File: src/rtl/ctrl_pkg.sv
// Shared definitions for the multi-cycle RV32I-subset control unit:
// FSM states, opcode values, ALU function codes, datapath select
// encodings, trap causes and the branch-condition helper.
package ctrl_pkg;

  typedef enum logic [2:0] {
    ST_FETCH,
    ST_DECODE,
    ST_EXEC,
    ST_MEM,
    ST_WB,
    ST_TRAP
  } state_t;

  typedef enum logic [2:0] {
    CL_ALU_R,
    CL_ALU_I,
    CL_LOAD,
    CL_STORE,
    CL_BRANCH,
    CL_JAL,
    CL_JALR,
    CL_LUI
  } op_class_t;

  localparam logic [6:0] OPC_R      = 7'h33;
  localparam logic [6:0] OPC_I      = 7'h13;
  localparam logic [6:0] OPC_LOAD   = 7'h03;
  localparam logic [6:0] OPC_STORE  = 7'h23;
  localparam logic [6:0] OPC_BRANCH = 7'h63;
  localparam logic [6:0] OPC_JAL    = 7'h6F;
  localparam logic [6:0] OPC_JALR   = 7'h67;
  localparam logic [6:0] OPC_LUI    = 7'h37;

  localparam logic [3:0] ALU_ADD   = 4'd0;
  localparam logic [3:0] ALU_COPY2 = 4'd15;

  localparam logic [1:0] PC_PLUS4  = 2'd0;
  localparam logic [1:0] PC_BRANCH = 2'd1;
  localparam logic [1:0] PC_JAL    = 2'd2;
  localparam logic [1:0] PC_JALR   = 2'd3;

  localparam logic [1:0] OP2_RS2   = 2'd0;
  localparam logic [1:0] OP2_IMM_I = 2'd1;
  localparam logic [1:0] OP2_IMM_S = 2'd2;
  localparam logic [1:0] OP2_IMM_U = 2'd3;

  localparam logic [1:0] WB_PC4 = 2'd0;
  localparam logic [1:0] WB_MEM = 2'd1;
  localparam logic [1:0] WB_ALU = 2'd2;

  localparam logic [1:0] TRAP_NONE    = 2'd0;
  localparam logic [1:0] TRAP_ILLEGAL = 2'd1;
  localparam logic [1:0] TRAP_TIMEOUT = 2'd2;

  // Branch condition from func3 and the comparator flags (func3 2/3 never taken)
  function automatic logic branch_taken(input logic [2:0] f3, input logic eq,
                                        input logic lt, input logic ltu);
    case (f3)
      3'b000:  return eq;
      3'b001:  return !eq;
      3'b100:  return lt;
      3'b101:  return !lt;
      3'b110:  return ltu;
      3'b111:  return !ltu;
      default: return 1'b0;
    endcase
  endfunction

endpackage

File: src/rtl/ctrl_decode.sv
// Combinational instruction decode: IR -> opcode class, rd==x0 flag,
// ALU function, operand-2 select and opcode legality.
module ctrl_decode
  import ctrl_pkg::*;
#(
  parameter int ALUFUN_W = 4
) (
  input  logic [31:0]         ir,
  output op_class_t           op_class,
  output logic                rd_is_zero,
  output logic [ALUFUN_W-1:0] alufun,
  output logic [1:0]          op2sel,
  output logic                legal
);

  logic [2:0] f3;
  logic       f7b5;
  logic [3:0] fun4;
  logic       unused_ir;

  assign f3         = ir[14:12];
  assign f7b5       = ir[30];
  assign rd_is_zero = (ir[11:7] == 5'd0);
  assign alufun     = ALUFUN_W'(fun4);
  assign unused_ir  = ^{ir[31], ir[29:15]};

  // Classify the opcode and pick ALU function / operand-2 source
  always_comb begin
    op_class = CL_ALU_I;
    fun4     = ALU_ADD;
    op2sel   = OP2_RS2;
    legal    = 1'b1;
    case (ir[6:0])
      OPC_R: begin
        op_class = CL_ALU_R;
        fun4     = {f7b5, f3};
      end
      OPC_I: begin
        op_class = CL_ALU_I;
        op2sel   = OP2_IMM_I;
        // only the shift-right immediates carry func7[5] (SRLI vs SRAI)
        fun4     = (f3 == 3'd5) ? {f7b5, f3} : {1'b0, f3};
      end
      OPC_LOAD: begin
        op_class = CL_LOAD;
        op2sel   = OP2_IMM_I;
      end
      OPC_STORE: begin
        op_class = CL_STORE;
        op2sel   = OP2_IMM_S;
      end
      OPC_BRANCH: op_class = CL_BRANCH;
      OPC_JAL:    op_class = CL_JAL;
      OPC_JALR: begin
        op_class = CL_JALR;
        op2sel   = OP2_IMM_I;
      end
      OPC_LUI: begin
        op_class = CL_LUI;
        op2sel   = OP2_IMM_U;
        fun4     = ALU_COPY2;
      end
      default: legal = 1'b0;
    endcase
  end

endmodule

File: src/rtl/multicycle_control.sv
// Multi-cycle RV32I-subset control unit: FETCH/DECODE/EXEC/MEM/WB FSM with
// a shared memory handshake and a sticky trap state.
// Optional feature: define MEM_TIMEOUT_EN to trap (cause 2) after TO_CYCLES
// consecutive FETCH/MEM cycles without mem_rdy.
module multicycle_control
  import ctrl_pkg::*;
#(
  parameter int ALUFUN_W  = 4,
  parameter int TO_CYCLES = 256
) (
  input  logic                clk,
  input  logic                rst_n,
  input  logic [31:0]         inst,
  input  logic                mem_rdy,
  input  logic                br_eq,
  input  logic                br_lt,
  input  logic                br_ltu,
  output logic                mem_val,
  output logic                mem_rw,
  output logic                ir_wen,
  output logic                pc_wen,
  output logic                rf_wen,
  output logic [1:0]          pc_sel,
  output logic                op1sel,
  output logic [1:0]          op2sel,
  output logic [1:0]          wb_sel,
  output logic [ALUFUN_W-1:0] alufun,
  output logic                retire,
  output logic                trap,
  output logic [1:0]          trap_cause
);

  state_t              state_q, state_d;
  logic [31:0]         ir_q, ir_d;
  logic [1:0]          trap_cause_q, trap_cause_d;
  op_class_t           dec_class;
  logic                dec_rd0, dec_legal;
  logic [ALUFUN_W-1:0] dec_alufun;
  logic [1:0]          dec_op2sel;
  logic                mem_wait;
  logic                to_hit;

  ctrl_decode #(.ALUFUN_W(ALUFUN_W)) u_decode (
    .ir        (ir_q),
    .op_class  (dec_class),
    .rd_is_zero(dec_rd0),
    .alufun    (dec_alufun),
    .op2sel    (dec_op2sel),
    .legal     (dec_legal)
  );

  // a FETCH/MEM cycle that ends without a handshake
  assign mem_wait = ((state_q == ST_FETCH) || (state_q == ST_MEM)) && !mem_rdy;

`ifdef MEM_TIMEOUT_EN
  localparam int CNT_W = (TO_CYCLES > 1) ? $clog2(TO_CYCLES) : 1;
  logic [CNT_W-1:0] to_cnt_q, to_cnt_d;

  // the wait cycle that would make the count reach TO_CYCLES
  assign to_hit = mem_wait && (to_cnt_q == CNT_W'(TO_CYCLES - 1));

  // Count consecutive wait cycles; any handshake or other state clears
  always_comb begin
    to_cnt_d = '0;
    if (mem_wait && !to_hit) to_cnt_d = to_cnt_q + CNT_W'(1);
  end

  // Timeout counter register
  always_ff @(posedge clk or negedge rst_n) begin
    if (!rst_n) to_cnt_q <= '0;
    else        to_cnt_q <= to_cnt_d;
  end
`else
  logic [31:0] unused_to_cycles;
  assign unused_to_cycles = 32'(TO_CYCLES);
  assign to_hit           = 1'b0;
`endif

  // Next state, IR capture and all datapath controls from state + IR
  always_comb begin
    state_d      = state_q;
    ir_d         = ir_q;
    trap_cause_d = trap_cause_q;
    mem_val      = 1'b0;
    mem_rw       = 1'b0;
    ir_wen       = 1'b0;
    pc_wen       = 1'b0;
    rf_wen       = 1'b0;
    pc_sel       = PC_PLUS4;
    op1sel       = 1'b0;
    op2sel       = OP2_RS2;
    wb_sel       = WB_PC4;
    alufun       = '0;
    retire       = 1'b0;
    trap         = (state_q == ST_TRAP);
    trap_cause   = trap_cause_q;
    case (state_q)
      ST_FETCH: begin
        mem_val = 1'b1;
        op1sel  = 1'b1;
        if (mem_rdy) begin
          ir_wen  = 1'b1;
          ir_d    = inst;
          state_d = ST_DECODE;
        end else if (to_hit) begin
          state_d      = ST_TRAP;
          trap_cause_d = TRAP_TIMEOUT;
        end
      end
      ST_DECODE: begin
        if (dec_legal) begin
          state_d = ST_EXEC;
        end else begin
          state_d      = ST_TRAP;
          trap_cause_d = TRAP_ILLEGAL;
        end
      end
      ST_EXEC: begin
        op2sel = dec_op2sel;
        alufun = dec_alufun;
        case (dec_class)
          CL_BRANCH: begin
            if (ir_q[14:13] == 2'b01) begin
              state_d      = ST_TRAP;
              trap_cause_d = TRAP_ILLEGAL;
            end else begin
              pc_wen  = 1'b1;
              retire  = 1'b1;
              pc_sel  = branch_taken(ir_q[14:12], br_eq, br_lt, br_ltu) ? PC_BRANCH : PC_PLUS4;
              state_d = ST_FETCH;
            end
          end
          CL_LOAD, CL_STORE: state_d = ST_MEM;
          default:           state_d = ST_WB;
        endcase
      end
      ST_MEM: begin
        // address selects held from EXEC so they stay stable through the wait
        mem_val = 1'b1;
        mem_rw  = (dec_class == CL_STORE);
        op2sel  = dec_op2sel;
        alufun  = dec_alufun;
        if (mem_rdy) begin
          if (dec_class == CL_STORE) begin
            pc_wen  = 1'b1;
            retire  = 1'b1;
            state_d = ST_FETCH;
          end else begin
            state_d = ST_WB;
          end
        end else if (to_hit) begin
          state_d      = ST_TRAP;
          trap_cause_d = TRAP_TIMEOUT;
        end
      end
      ST_WB: begin
        rf_wen = !dec_rd0;
        pc_wen = 1'b1;
        retire = 1'b1;
        if (dec_class == CL_LOAD)                             wb_sel = WB_MEM;
        else if (dec_class == CL_JAL || dec_class == CL_JALR) wb_sel = WB_PC4;
        else                                                  wb_sel = WB_ALU;
        if (dec_class == CL_JAL)       pc_sel = PC_JAL;
        else if (dec_class == CL_JALR) pc_sel = PC_JALR;
        state_d = ST_FETCH;
      end
      ST_TRAP: state_d = ST_TRAP;
      default: state_d = ST_FETCH;
    endcase
    // outputs are forced quiet for as long as reset is held
    if (!rst_n) begin
      mem_val    = 1'b0;
      mem_rw     = 1'b0;
      ir_wen     = 1'b0;
      pc_wen     = 1'b0;
      rf_wen     = 1'b0;
      pc_sel     = '0;
      op1sel     = 1'b0;
      op2sel     = '0;
      wb_sel     = '0;
      alufun     = '0;
      retire     = 1'b0;
      trap       = 1'b0;
      trap_cause = '0;
    end
  end

  // State, IR and trap-cause registers
  always_ff @(posedge clk or negedge rst_n) begin
    if (!rst_n) begin
      state_q      <= ST_FETCH;
      ir_q         <= '0;
      trap_cause_q <= TRAP_NONE;
    end else begin
      state_q      <= state_d;
      ir_q         <= ir_d;
      trap_cause_q <= trap_cause_d;
    end
  end

endmodule

File: config.mk
export PLATFORM = ihp-sg13g2
export DESIGN_NAME = multicycle_control
export DESIGN_NICKNAME = d
export VERILOG_FILES = /design/src/rtl/ctrl_pkg.sv /design/src/rtl/ctrl_decode.sv /design/src/rtl/multicycle_control.sv
export SDC_FILE = /design/constraint.sdc
export NUM_CORES = 1
export LEC_CHECK = 0
export ABC_CLOCK_PERIOD_IN_PS = 1000
export BUFFER_PORTS_ARGS = -buffer_cell sg13g2_buf_4
export CELL_PAD_IN_SITES_DETAIL_PLACEMENT = 1
export CELL_PAD_IN_SITES_GLOBAL_PLACEMENT = 1
export CORE_UTILIZATION = 35
export DETAILED_ROUTE_END_ITERATION = 10
export PLACE_DENSITY = 0.84
export SETUP_SLACK_MARGIN = 0.1
export SLEW_MARGIN = 0
export SYNTH_ARGS = -nofsm -noshare
export SYNTH_HDL_FRONTEND = slang
export SYNTH_SLANG_ARGS = --single-unit
File: constraint.sdc
create_clock -name clk -period 1 [get_ports clk]
set_input_delay 0.1 -clock clk [delete_from_list [all_inputs] [get_ports clk]]
set_output_delay 0.1 -clock clk [all_outputs]
set_load 0.005 [all_outputs]
# Word-level counts from Yosys, hierarchy flattened
# Cells that the tools add are included.
[classes] eq_ne=29 muxes=54 n_reduce_logical=17
[op_table] operator="3-bit equality test (second input constant)" count=9
[op_table] operator="2-bit two-way mux" count=13
[op_table] operator="1-bit two-way mux" count=24
[op_table] operator="7-bit by 6-bit equality test with 1-bit output (second input constant)" count=3
[op_table] operator="7-bit equality test (second input constant)" count=3
[op_table] operator="3-bit one-hot mux with 7 select lines" count=1
[op_table] operator="3-bit two-way mux" count=5
[op_table] operator="3-bit one-hot mux with 5 select lines" count=1
[op_table] operator="3-bit by 2-bit equality test with 1-bit output (second input constant)" count=4
[op_table] operator="4-bit two-way mux" count=3
[op_table] operator="4-bit one-hot mux with 3 select lines" count=1
[op_table] operator="2-bit inequality test (second input constant)" count=5
[op_table] operator="2-bit one-hot mux with 2 select lines" count=2
[op_table] operator="8-bit OR reduction" count=1
[op_table] operator="7-bit by 2-bit equality test with 1-bit output (second input constant)" count=1
[op_table] operator="7-bit by 5-bit equality test with 1-bit output (second input constant)" count=1
[op_table] operator="3-bit by 1-bit equality test with 1-bit output (second input constant)" count=2
[op_table] operator="3-bit logical NOT" count=2
[op_table] operator="1-bit one-hot mux with 6 select lines" count=1
[op_table] operator="2-bit one-hot mux with 3 select lines" count=1
[op_table] operator="3-bit one-hot mux with 2 select lines" count=1
[op_table] operator="2-bit OR reduction" count=3
[op_table] operator="5-bit logical NOT" count=1
[op_table] operator="1-bit logical NOT" count=4
[op_table] operator="7 further kinds" count=8
[word_totals] regBits=36 inputBits=38 output_inout_bits=20

# Depth between registers and ports, before layout
# Gate-level depths: netlist of run 1.
[depth] ltp_word=10 ltp_mapped=6 mapped_depth_nobuf=4

# By module
# Synthesis of run 1 repeated with hierarchy kept, for this count alone.
[hier_totals] hier_cells=193 area_unflattened_um2=3561.4
[by_module_without_submodules] module="multicycle_control" instances=1 cells_each=149 area_per_inst_um2=3151.4 seq_area_each_um2=1763.6
[by_module_without_submodules] module="ctrl_decode" instances=1 cells_each=44 area_per_inst_um2=410.0 seq_area_each_um2=0.0

# Worst setup path after synthesis of run 1
# OpenSTA, ideal clock, no wires.
[synth_path] kind="reg2out" start="register ir_q[3]" end="output retire" arrival_time_ns=0.857 required_time_ns=0.900 setup_slack_ns=0.043 path_stages_with_launch=6 path_buffers=1 cell_sequence="dfrbpq_1 -> nand3b_1 -> nor4_2 -> nand4_1 -> nand3_1 -> buf_1"
[synth_between] elab_chain_cells=7
[synth_lines] item="start, declared" line="multicycle_control.sv:34" source="logic [31:0] ir_q, ir_d;"
[synth_lines] item="start signal, assigned" line="multicycle_control.sv:196" source="ir_q <= ir_d;"
[synth_lines] item="7-bit by 6-bit equality test with 1-bit output, or another cell as far along" line="ctrl_decode.sv:33" source="case (ir[6:0])"
[synth_lines] item="3-bit one-hot mux with 7 select lines (*)" line="ctrl_decode.sv:33"
[synth_lines] item="3-bit by 2-bit equality test with 1-bit output" line="multicycle_control.sv:144" source="if (dec_class == CL_STORE) begin"
[synth_lines] item="1-bit two-way mux (2 in series)"
[synth_lines] item="1-bit one-hot mux with 3 select lines (*)"
[synth_lines] item="1-bit two-way mux (*)"
[synth_lines] item="end, declared" line="multicycle_control.sv:28" source="output logic retire,"
# Every way passes the cells marked *; elsewhere a longest branch is shown, timed or not.

# Final worst setup path of run 1
[layout_path] start="register ir_q[3]" end="output pc_wen"
[layout_between] elab_chain_cells=7
[layout_lines] item="7-bit by 6-bit equality test with 1-bit output, or another cell as far along" line="ctrl_decode.sv:33"
[layout_lines] item="3-bit one-hot mux with 7 select lines (*)" line="ctrl_decode.sv:33"
[layout_lines] item="3-bit by 2-bit equality test with 1-bit output" line="multicycle_control.sv:144"
[layout_lines] item="1-bit two-way mux" line="multicycle_control.sv:144"
[layout_lines] item="1-bit two-way mux" line="multicycle_control.sv:143" source="if (mem_rdy) begin"
[layout_lines] item="1-bit one-hot mux with 3 select lines (*)" line="multicycle_control.sv:97" source="case (state_q)"
[layout_lines] item="1-bit two-way mux (*)" line="multicycle_control.sv:171" source="if (!rst_n) begin"
[layout_lines] item="end, declared" line="multicycle_control.sv:21" source="output logic pc_wen,"
# Marked as above.

==> flow_metrics.env, run 1 <==
export IMPL_status="finished with violations"
export IMPL_violations="negative setup slack"
export IMPL_netlist_top_cells_count="20 x dfrbpq_1, 16 x mux2_1, 12 x nor2_1"
export IMPL_dr_pass1_iters=4
export IMPL_worst_pin_slew_ps=229
export IMPL_crit_slowest_cell="dfrbpq_2"
export IMPL_synth_most_common_cell="dfrbpq_1"
export IMPL_r2r_slack_ps=-150
export IMPL_setup_viol=17
export IMPL_cts_tree="done"
export IMPL_postSynthCellCount=147
export IMPL_yosys_area_top_type="dfrbpq_1"
export IMPL_grt_pass1_wl_mm=10.1
export IMPL_hold_violations=0
export IMPL_htreeDepth=2
export IMPL_first_global_vias=1482
export IMPL_rows=21
export IMPL_cts_root_buf="buf_4"
export IMPL_period_share_pct=124
export IMPL_crit_path_start="ir_q[3]$_DFFE_PN0P_"
export IMPL_die_h_microns=118
export IMPL_synth_area_leaders="dfrbpq_1 41%, mux2_1 12%, nor2_1 3.6%"
export IMPL_netlist_area_sq_um=2400
export IMPL_min_path_type="primary input to flop"
export IMPL_slew_headroom_pct=90.9
export IMPL_start_kind="flop"
export IMPL_path_cells="nand3b_1 > nor4_2 > buf_2 > nand4_1 > nand3_1 > buf_4"
export IMPL_clock_fmax_mhz=808
export IMPL_grt_usage_pct=6.54
export IMPL_rsz0062_at_grt="yes"
export IMPL_ys_ff_latch=20
export IMPL_hpwl_mm=4.88
export IMPL_ys_types=32
export IMPL_finalCriticalPeriod_ps=1240
export IMPL_worst_path_largest_cell_delay_ps=180
export IMPL_io_pin_count=58
export IMPL_reg2reg_from="ir_q[3]$_DFFE_PN0P_"
export IMPL_postRouteAntennaNets=0
export IMPL_diodes=0
export IMPL_yosysWarnings=1
export IMPL_drt_metal2_wl_mm=3.74
export IMPL_route_metal4_wl_microns=190
export IMPL_crit_path_max_fanout=3
export IMPL_gr_total_overflow=0
export IMPL_cp_end_kind="output pin"
export IMPL_routabilityCongestion=0.529
export IMPL_cts_clk_slew_worst_paths_ps=40
export IMPL_numCtsBuffers=5
export IMPL_clockBufferDepth=2
export IMPL_skew_ps=7.06
export IMPL_design_core_area_sq_um=6520
export IMPL_drt_vias_per_instance=5.72
export IMPL_wirelength_mm=6.65
export IMPL_cts_sink_count=20
export IMPL_power_density_nw_per_um2=504
export IMPL_syn_mean_instance_area_sq_um=16.3
export IMPL_layout_nets=272
export IMPL_fin_ws_ps=-238
export IMPL_cellLeakagePower_nw=184
export IMPL_vias=1345
export IMPL_area_growth_pct=53.9
export IMPL_grt_max_degree=9
export IMPL_slew_viol_final=0
export IMPL_fin_util_pct=56.7
export IMPL_syn_nets=185
export IMPL_peakVddDrop_mv=4.59
export IMPL_maxCapViolCount=0
export IMPL_dieArea_sq_um=13900
export IMPL_port_buffers=40
export IMPL_clk_latency_ps=190
export IMPL_wl_metal3_mm=2.72
export IMPL_synth_main_ff_cell="dfrbpq_1"
export IMPL_die_width_microns=118
export IMPL_totalPowerFinal_mw=1.86
export IMPL_hold_slack_ps=103
export IMPL_start_util_pct=36.8
export IMPL_taps=0
export IMPL_antenna_found_initial=0
export IMPL_critPathRequiredTime_ps=900
export IMPL_cp_data_arrival_time_ps=1140
export IMPL_drv_fanout=0
export IMPL_layout_drive_gt1_share_pct=47.2
export IMPL_worstSetupPathType="flop to output pin"
export IMPL_ys_seq_area_share_pct=40.8
export IMPL_routedWlPerCell_microns=28.3
export IMPL_min_from="inst[4]"
export IMPL_synth_top_area_share_pct=40.8
export IMPL_drc=0
export IMPL_drt_iter0_markers=63
-- cell usage in the layout, fill, tap and decap left out, types with 2 or more instances in the layout --
cell type	synthesis	routed
nor2_1	12	8
a22oi_1	3	3
nor2b_1	8	5
nand2b_1	9	8
dfrbpq_2	0	10
nand2_2	0	3
and2_1	5	5
nand3_1	7	7
buf_1	3	26
buf_2	0	15
a21oi_2	0	5
nor4_2	2	2
nor2b_2	2	5
xor2_1	4	4
nor2_2	1	5
dfrbpq_1	20	10
mux2_1	16	16
buf_8	2	14
nand3b_1	3	3
a21oi_1	7	2
a21o_1	2	2
buf_4	5	42
inv_1	5	4
o21ai_1	7	7
nor3_1	8	3
and3_1	2	2
nor3_2	0	5
nand2_1	5	2
-- kinds of logic (layout without fill, tap and decap cells) --
logic type	count (synthesis)	count (layout)	share of synthesized area, %
and+or+nand+nor	69	69	27.5
DFF	20	20	40.8
other	1	1	0.303
muxes	17	17	12.9
AOI/OAI and AO/OA	20	20	8.32
xor gates and xnor gates	5	5	3.03
buffers and inverters	15	103	7.04
-- path summary, 6_finish.rpt --
check                                              endpoint  cells after the start
worst max register to register       state_q[1]$_DFFE_PN0P_                      8
worst min-delay path                    ir_q[4]$_DFFE_PN0P_                      2
worst max-delay path                                 pc_wen                      6
max in group asynchronous               ir_q[2]$_DFFE_PN0P_                      3
worst min register to register  trap_cause_q[0]$_DFFE_PN0P_                      2
min in group asynchronous               ir_q[0]$_DFFE_PN0P_                      1
-- layer usage --
layer   GRT usage [%]  share of wire, %  up-vias
Metal5              0                 0        -
Metal4          0.377               2.9        0
Metal1              -                 -      699
Metal2           17.2                56      614
Metal3           9.59                41       32
-- where the power goes --
part	total (mW)	internal (mW)	switching, mW
combinational	0.277	0.154	0.123
sequential	1.18	1.15	0.0371
clock	0.400	0.217	0.182
total	1.86	1.52	0.343
-- worst max-delay path, delay by kind of cell, from the launching register on --
kind,cells,cell delay [ps]
simple gates,4,530
buf+inv,2,250
flops,1,180
-- sequential cells by signal, summed over array words and instances, names as in the netlist --
| register | cells |
|---|---|
| ir_q | 16 |
| state_q | 3 |
| trap_cause_q | 1 |
-- repair_timing --
| action | CTS | global route |
|---|---|---|
| pin swaps | 12 | 11 |
| gates resized for setup | 32 | 37 |
| endpoints found under the setup margin | 33 | 38 |
| hold buffers | 0 | 0 |
| setup buffers | 13 | 3 |
-- final cells by class --
cell class                      count  area, sq um
Timing Repair Buffer               90         1220
Inverter                            5         29.0
Multi-Input combinational cell    111         1350
Fill cell                         441         2820
Sequential cell                    20          998
Clock buffer                        8         94.3
Tie cell                            1         7.26
-- metrics by stage --
step | setup TNS [ps] | cells | worst slack, ps | cell area, sq um
after CTS | -2180 | 232 | -216 | 3440
after floorplan | 0 | 147 | 43.3 | 2400
after global placement | -24.7 | 211 | -20.1 | 3110
after detailed placement | -195 | 211 | -40.1 | 3110
after global routing | -3880 | 235 | -341 | 3690
final | -2220 | 235 | -238 | 3690
Power figures use the tool's default switching activity.
==> inputs of run 2 (changes only) <==
--- a/config.mk
+++ b/config.mk
@@ -5,11 +5,12 @@
 export SDC_FILE = /design/constraint.sdc
 export NUM_CORES = 1
 export LEC_CHECK = 0
+export ABC_AREA = 1
 export ABC_CLOCK_PERIOD_IN_PS = 1000
 export BUFFER_PORTS_ARGS = -buffer_cell sg13g2_buf_4
 export CELL_PAD_IN_SITES_DETAIL_PLACEMENT = 1
 export CELL_PAD_IN_SITES_GLOBAL_PLACEMENT = 1
-export CORE_UTILIZATION = 35
+export CORE_UTILIZATION = 33
 export DETAILED_ROUTE_END_ITERATION = 10
 export PLACE_DENSITY = 0.84
 export SETUP_SLACK_MARGIN = 0.1
==> run 2 against run 1 <==
The flow still finishes with violations (negative setup slack). Maximum frequency decreased by 8.3%. Clock skew decreased by 1.9 ps. Count of clock-buffer cells in the layout decreased by 3. Critical endpoint is now op2sel[0]. First-iteration DRC count increased by 21%. Core utilization increased by 4.5 points. Sequential power increased by 50%. Global-route usage increased by 0.20 points. Via count increased by 18%. Non-clock buffer count increased by 22.
==> flow_metrics.env, run 2 <==
export IMPL_drc=0
export IMPL_drv_fanout=0
export IMPL_largestRegisters="ir_q x16, state_q x3, trap_cause_q x1"
export IMPL_drt_metal2_wl_mm=4.39
export IMPL_design_core_area_sq_um=6550
export IMPL_r2r_slack_ps=-280
export IMPL_grt_pass1_wl_mm=10.6
export IMPL_fin_area_sq_um=4010
export IMPL_critPathRequiredTime_ps=900
export IMPL_start_util_pct=34.8
export IMPL_gr_total_overflow=0
export IMPL_p_int_mw=2.82
export IMPL_power_density_nw_per_um2=1030
export IMPL_worstSetupPathType="flop to output pin"
export IMPL_violations="negative setup slack"
export IMPL_finalCriticalPeriod_ps=1350
export IMPL_mostFrequentLayoutCell="buf_1"
export IMPL_ys_seq_area_share_pct=43.0
export IMPL_ys_types=24
export IMPL_hpwl_mm=4.55
export IMPL_seq_area_sq_um=985
export IMPL_cts_root_buf="buf_4"
export IMPL_slew_headroom_pct=91.3
export IMPL_die_h_microns=118
export IMPL_cp_data_arrival_time_ps=1250
export IMPL_dieArea_sq_um=13900
export IMPL_numCtsBuffers=5
export IMPL_reg2reg_from="ir_q[1]$_DFFE_PN0P_"
export IMPL_antenna_found_initial=0
export IMPL_area_growth_pct=76.0
export IMPL_rsz0062_at_grt="yes"
export IMPL_dr_pass1_iters=4
export IMPL_maxCapViolCount=0
export IMPL_status="finished with violations"
export IMPL_layout_nets=323
export IMPL_route_metal4_wl_microns=316
export IMPL_diodes=0
export IMPL_top_register="ir_q"
export IMPL_wirelength_mm=7.55
export IMPL_final_cell_mix="47 x buf_1, 42 x buf_4, 20 x nor2_2"
export IMPL_min_from="inst[4]"
export IMPL_cts_tree="done"
export IMPL_largest_reg_flops=16
export IMPL_peakVddDrop_mv=6.50
export IMPL_clk_latency_ps=190
export IMPL_multiInputGateArea_sq_um=1340
export IMPL_drt_iter0_markers=76
export IMPL_cts_clk_slew_worst_paths_ps=40
export IMPL_yosysWarnings=1
export IMPL_postRouteAntennaNets=0
export IMPL_crit_path_start="ir_q[1]$_DFFE_PN0P_"
export IMPL_postSynthCellCount=171
export IMPL_ys_ff_latch=20
export IMPL_wl_metal3_mm=2.85
export IMPL_synth_top_area_share_pct=43.0
export IMPL_netlist_top_cells_count="31 x nand2_1, 28 x nor2_1, 22 x inv_1"
export IMPL_first_global_vias=1660
export IMPL_crit_path_max_fanout=5
export IMPL_hold_violations=0
export IMPL_layout_drive_gt1_share_pct=47.7
export IMPL_min_path_type="primary input to flop"
export IMPL_drt_vias_per_instance=5.62
export IMPL_routabilityCongestion=0.473
export IMPL_syn_nets=209
export IMPL_taps=0
export IMPL_cp_end_kind="output pin"
export IMPL_netlist_area_sq_um=2280
export IMPL_yosys_area_top_type="dfrbpq_1"
export IMPL_synth_area_leaders="dfrbpq_1 43%, nand2_1 9.9%, nor2_1 8.9%"
export IMPL_p_seq_share_pct=43.0
export IMPL_cts_sink_count=20
export IMPL_period_share_pct=135
export IMPL_placed_area_sq_um=3190
export IMPL_vias=1590
export IMPL_die_width_microns=118
export IMPL_slew_viol_final=0
export IMPL_synth_most_common_cell="nand2_1"
export IMPL_htreeDepth=2
export IMPL_clockBufferDepth=2
export IMPL_port_buffers=40
export IMPL_synth_main_ff_cell="dfrbpq_1"
export IMPL_rows=21
export IMPL_fill_cells=464
export IMPL_worst_pin_slew_ps=218
export IMPL_combPwrFrac_pct=48.3
export IMPL_io_pin_count=58
export IMPL_grt_max_degree=9
export IMPL_setup_viol=34
export IMPL_skew_ps=5.21
export IMPL_cellLeakagePower_nw=159
export IMPL_fin_ws_ps=-351
export IMPL_p_sw_mw=1.29
export IMPL_start_kind="flop"
export IMPL_clock_fmax_mhz=740
export IMPL_switching_share_pct=31.4
export IMPL_finalSetupTns_ps=-4820
export IMPL_grt_usage_pct=6.74
export IMPL_routedWlPerCell_microns=26.7
export IMPL_syn_mean_instance_area_sq_um=13.3
export IMPL_clkPwrFrac_pct=8.7
-- run 2: cell count changes after synthesis, moves of 7 or more --
cell | before | now
inv_1 | 5 | 22
nand2_1 | 5 | 31
nor2_1 | 12 | 28
mux2_1 | 16 | 8
a21oi_1 | 7 | 15
nand2b_1 | 9 | 2
-- run 2: area by class of cell --
class	instances	share of cell area, %
Timing Repair Buffer	112	36.7
Multi-Input combinational cell	123	33.4
Sequential cell	20	24.6
Inverter	22	3.30
Clock buffer	5	1.81
Tie cell	1	0.181
-- run 2: cells by family (layout without fill, tap and decap cells) --
group	after synthesis	in the layout	share of synthesized area, %
AND/OR/NAND/NOR	91	91	32.6
buffers and inverters	27	139	6.93
AO/OA/AOI/OAI	21	21	8.60
flip-flops	20	20	43.0
multiplexers	9	9	7.25
XOR/XNOR	2	2	1.27
other	1	1	0.318
-- run 2: path summary, 6_finish.rpt --
kind | endpoint | depth (start not counted)
worst max-delay path | op2sel[0] | 11
worst min-delay path | ir_q[4]$_DFFE_PN0P_ | 3
worst max register to register | state_q[2]$_DFFE_PN0P_ | 13
worst min register to register | ir_q[6]$_DFFE_PN0P_ | 2
max in group asynchronous | ir_q[10]$_DFFE_PN0P_ | 3
min in group asynchronous | ir_q[1]$_DFFE_PN0P_ | 2
-- run 2: power by group through the flow --
stage,combinational [mW],sequential (mW),clock (mW)
2_1_floorplan,0.699,1.71,0
3_3_place_gp,1.19,1.72,0
3_5_place_dp,1.24,1.74,0
4_1_cts,1.73,1.74,0.362
5_1_grt,2.16,1.80,0.396
6_report,1.99,1.77,0.359
-- run 2: critical path: stages (launching register included) --
cell and delay, ps:
dfrbpq_2 200, nand2_2 80, inv_2 30, nand3_1 80, buf_4 110, buf_8 80, nor2_2 90, nor2b_1 80
a21oi_2 100, nand2_2 90, nand2_2 50, buf_4 90
-- run 2: layer usage --
metal	up-vias	GRT usage, %	part of all wire, %
Metal5	-	0	0
Metal4	0	0.137	4.2
Metal3	37	9.72	38
Metal2	760	18.2	58
Metal1	793	-	-
-- run 2: through the flow --
| step | util [%] | hold WS (ps) | std cells | power (mW) | worst slack [ps] |
|---|---|---|---|---|---|
| global route | 61.2 | 75.2 | 283 | 4.35 | -460 |
| CTS | 57.9 | 72.8 | 276 | 3.84 | -277 |
| detailed placement | 48.7 | 282 | 252 | 2.98 | -97.6 |
| floorplan | - | 197 | 171 | 2.41 | -14.3 |
| global placement | 48.7 | 282 | 252 | 2.91 | -40.9 |
| finish | 61.2 | 78.6 | 283 | 4.12 | -351 |
-- run 2: timing repair --
item,4_1_cts,5_1_grt
pin swaps,17,19
hold buffers,0,0
gates resized for setup,64,35
endpoints found under the setup margin,38,38
cloned,0,0
setup buffers,19,7
==> inputs of run 3 (changes only) <==
--- a/config.mk
+++ b/config.mk
@@ -6,13 +6,14 @@
 export NUM_CORES = 1
 export LEC_CHECK = 0
 export ABC_AREA = 1
-export ABC_CLOCK_PERIOD_IN_PS = 1000
+export ABC_CLOCK_PERIOD_IN_PS = 1500
 export BUFFER_PORTS_ARGS = -buffer_cell sg13g2_buf_4
 export CELL_PAD_IN_SITES_DETAIL_PLACEMENT = 1
 export CELL_PAD_IN_SITES_GLOBAL_PLACEMENT = 1
-export CORE_UTILIZATION = 33
+export CORE_MARGIN = 25
+export CORE_UTILIZATION = 36
 export DETAILED_ROUTE_END_ITERATION = 10
-export PLACE_DENSITY = 0.84
+export PLACE_DENSITY = 0.87
 export SETUP_SLACK_MARGIN = 0.1
 export SLEW_MARGIN = 0
 export SYNTH_ARGS = -nofsm -noshare
==> constraint.sdc (replaced) <==
create_clock -name clk -period 1.5 [get_ports clk]
set_input_delay 0.15 -clock clk [delete_from_list [all_inputs] [get_ports clk]]
set_output_delay 0.15 -clock clk [all_outputs]
set_load 0.005 [all_outputs]
==> run 3 against run 2 <==
The run now ends clean. Count of clock-buffer cells in the layout unchanged. Combinational power decreased by 61%. Worst hold slack improved by 58 ps. Core utilization decreased by 7.9 points. Via count decreased by 14%. Clock power decreased by 32%.
==> flow_metrics.env, run 3 (synthesis results as in run 2) <==
export IMPL_cts_tree="done"
export IMPL_cts_clk_slew_worst_paths_ps=40
export IMPL_cp_end_kind="output pin"
export IMPL_drt_iter0_markers=52
export IMPL_dieArea_sq_um=16800
export IMPL_hpwl_mm=4.65
export IMPL_rsz0062_at_grt="yes"
export IMPL_drt_vias_per_instance=5.72
export IMPL_worstSetupPathDepth=12
export IMPL_first_global_vias=1355
export IMPL_cp_data_arrival_time_ps=1250
export IMPL_design_core_area_sq_um=5950
export IMPL_clk_latency_ps=190
export IMPL_slew_viol_final=0
export IMPL_crit_family="simple AND/OR/NAND/NOR gates"
export IMPL_dr_pass1_iters=4
export IMPL_placed_area_sq_um=2880
export IMPL_gr_total_overflow=0
export IMPL_cts_root_buf="buf_4"
export IMPL_diodes=0
export IMPL_largestRegisters="ir_q x16, state_q x3, trap_cause_q x1"
export IMPL_critPathBufInv=3
export IMPL_rows=20
export IMPL_numCtsBuffers=5
export IMPL_htreeDepth=2
export IMPL_period_share_pct=93.3
export IMPL_area_growth_pct=39.3
export IMPL_totalPowerFinal_mw=2.22
export IMPL_cts_sink_count=20
export IMPL_path_cells="nand2_2 > buf_1 > nor2_2 > nand2_2 > buf_1 > nand2_1 > nor2_1 > nand2_2 > nand2_1 > nand2_1 > nand2_1 > buf_4"
export IMPL_reg2reg_from="state_q[0]$_DFFE_PN0P_"
export IMPL_start_util_pct=38.3
export IMPL_taps=0
export IMPL_worstSetupPathType="flop to output pin"
export IMPL_clock_fmax_mhz=715
export IMPL_grt_pass1_wl_mm=8.56
export IMPL_slew_headroom_pct=90.6
export IMPL_setup_viol=0
export IMPL_port_buffers=40
export IMPL_routabilityCongestion=0.494
export IMPL_worst_pin_slew_ps=235
export IMPL_wirelength_mm=6.35
export IMPL_min_path_type="primary input to flop"
export IMPL_mostFrequentLayoutCell="buf_4"
export IMPL_io_pin_count=58
export IMPL_critPathRequiredTime_ps=1350
export IMPL_p_sw_uw=679
export IMPL_crit_path_max_fanout=6
export IMPL_drc=0
export IMPL_cellLeakagePower_nw=164
export IMPL_peakVddDrop_mv=9.76
export IMPL_crit_path_start="ir_q[1]$_DFFE_PN0P_"
export IMPL_combPwrFrac_pct=35.2
export IMPL_reg2reg_depth=5
export IMPL_p_seq_share_pct=53.8
export IMPL_vias=1373
export IMPL_r2r_slack_ps=340
export IMPL_largest_reg_flops=16
export IMPL_die_width_microns=130
export IMPL_antenna_found_initial=0
export IMPL_clockBufferDepth=2
export IMPL_die_h_microns=130
export IMPL_start_kind="flop"
export IMPL_worst_path_largest_cell_delay_ps=200
export IMPL_finalCriticalPeriod_ps=1400
export IMPL_switching_share_pct=30.6
export IMPL_finalSetupTns_ps=0
export IMPL_multiInputGateArea_sq_um=1180
export IMPL_clkPwrFrac_pct=11.0
export IMPL_fin_area_sq_um=3170
export IMPL_layout_nets=280
export IMPL_p_int_mw=1.54
export IMPL_maxCapViolCount=0
export IMPL_skew_ps=7.68
export IMPL_top_register="ir_q"
export IMPL_crit_slowest_cell="dfrbpq_2"
export IMPL_power_density_nw_per_um2=699
export IMPL_crit_path_frequent_cell="nand2_1"
export IMPL_drv_fanout=0
export IMPL_worstSetupEndpoint="op2sel[0]"
export IMPL_fill_cells=445
export IMPL_grt_max_degree=9
export IMPL_grt_usage_pct=4.76
export IMPL_hold_violations=0
export IMPL_final_cell_mix="47 x buf_4, 29 x nand2_1, 25 x buf_1"
export IMPL_fin_util_pct=53.3
export IMPL_status="finished, final reports clean"
export IMPL_seq_area_sq_um=987
export IMPL_routedWlPerCell_microns=26.5
export IMPL_layout_drive_gt1_share_pct=29.2
export IMPL_r2r_end="ir_q[0]$_DFFE_PN0P_"
export IMPL_postRouteAntennaNets=0
-- run 3: layout make-up --
type	count	area share, %
clock buffer	5	2.29
inverter	22	3.83
multi-input combinational	123	37.0
sequential	20	31.1
tie	1	0.229
timing repair buffer	69	25.5
-- run 3: power groups by stage --
stage / clock network, mW / registers [mW] / logic, mW
global route: 0.268 / 1.22 / 0.870
detailed placement: 0 / 1.19 / 0.673
floorplan: 0 / 1.14 / 0.463
finish: 0.243 / 1.19 / 0.782
global placement: 0 / 1.18 / 0.650
CTS: 0.245 / 1.18 / 0.687
-- run 3: worst min path at each step --
stage,startpoint,endpoint,slack (ps),depth (start not counted)
after floorplan,rst_n,ir_q[0]$_DFFE_PN0P_,250,0
after global placement,trap_cause_q[0]$_DFFE_PN0P_,trap_cause_q[0]$_DFFE_PN0P_,290,1
after detailed placement,trap_cause_q[0]$_DFFE_PN0P_,trap_cause_q[0]$_DFFE_PN0P_,300,1
after CTS,inst[2],ir_q[2]$_DFFE_PN0P_,130,3
after global routing,inst[2],ir_q[2]$_DFFE_PN0P_,130,3
final,inst[2],ir_q[2]$_DFFE_PN0P_,140,3
-- run 3: worst min-delay path: stages --
cell	delay, ps
buf_4	60
nor2_1	60
a21oi_1	30
-- run 3: through the flow --
| stage | worst slack [ps] | instances | hold WS (ps) |
|---|---|---|---|
| after CTS | 108 | 220 | 134 |
| after floorplan | 436 | 171 | 247 |
| after detailed placement | 250 | 214 | 298 |
| after global placement | 270 | 214 | 293 |
| after global routing | -3.21 | 240 | 130 |
| final | 101 | 240 | 136 |
-- run 3: routing by layer --
metal / track usage, % / vias up / routed length (microns)
Metal2: 11.7 / 612 / 3400
Metal4: 0.0852 / 2 / 287
Metal5: 0 / - / 1
Metal3: 7.72 / 55 / 2670
Metal1: - / 704 / -
-- run 3: repair_timing --
action                                 CTS  global route
setup buffers                            1            20
endpoints found under the hold margin    0             0
pin swaps                                0             8
setup endpoints to repair                6             8
hold buffers                             0             0
resized for setup                        3            13
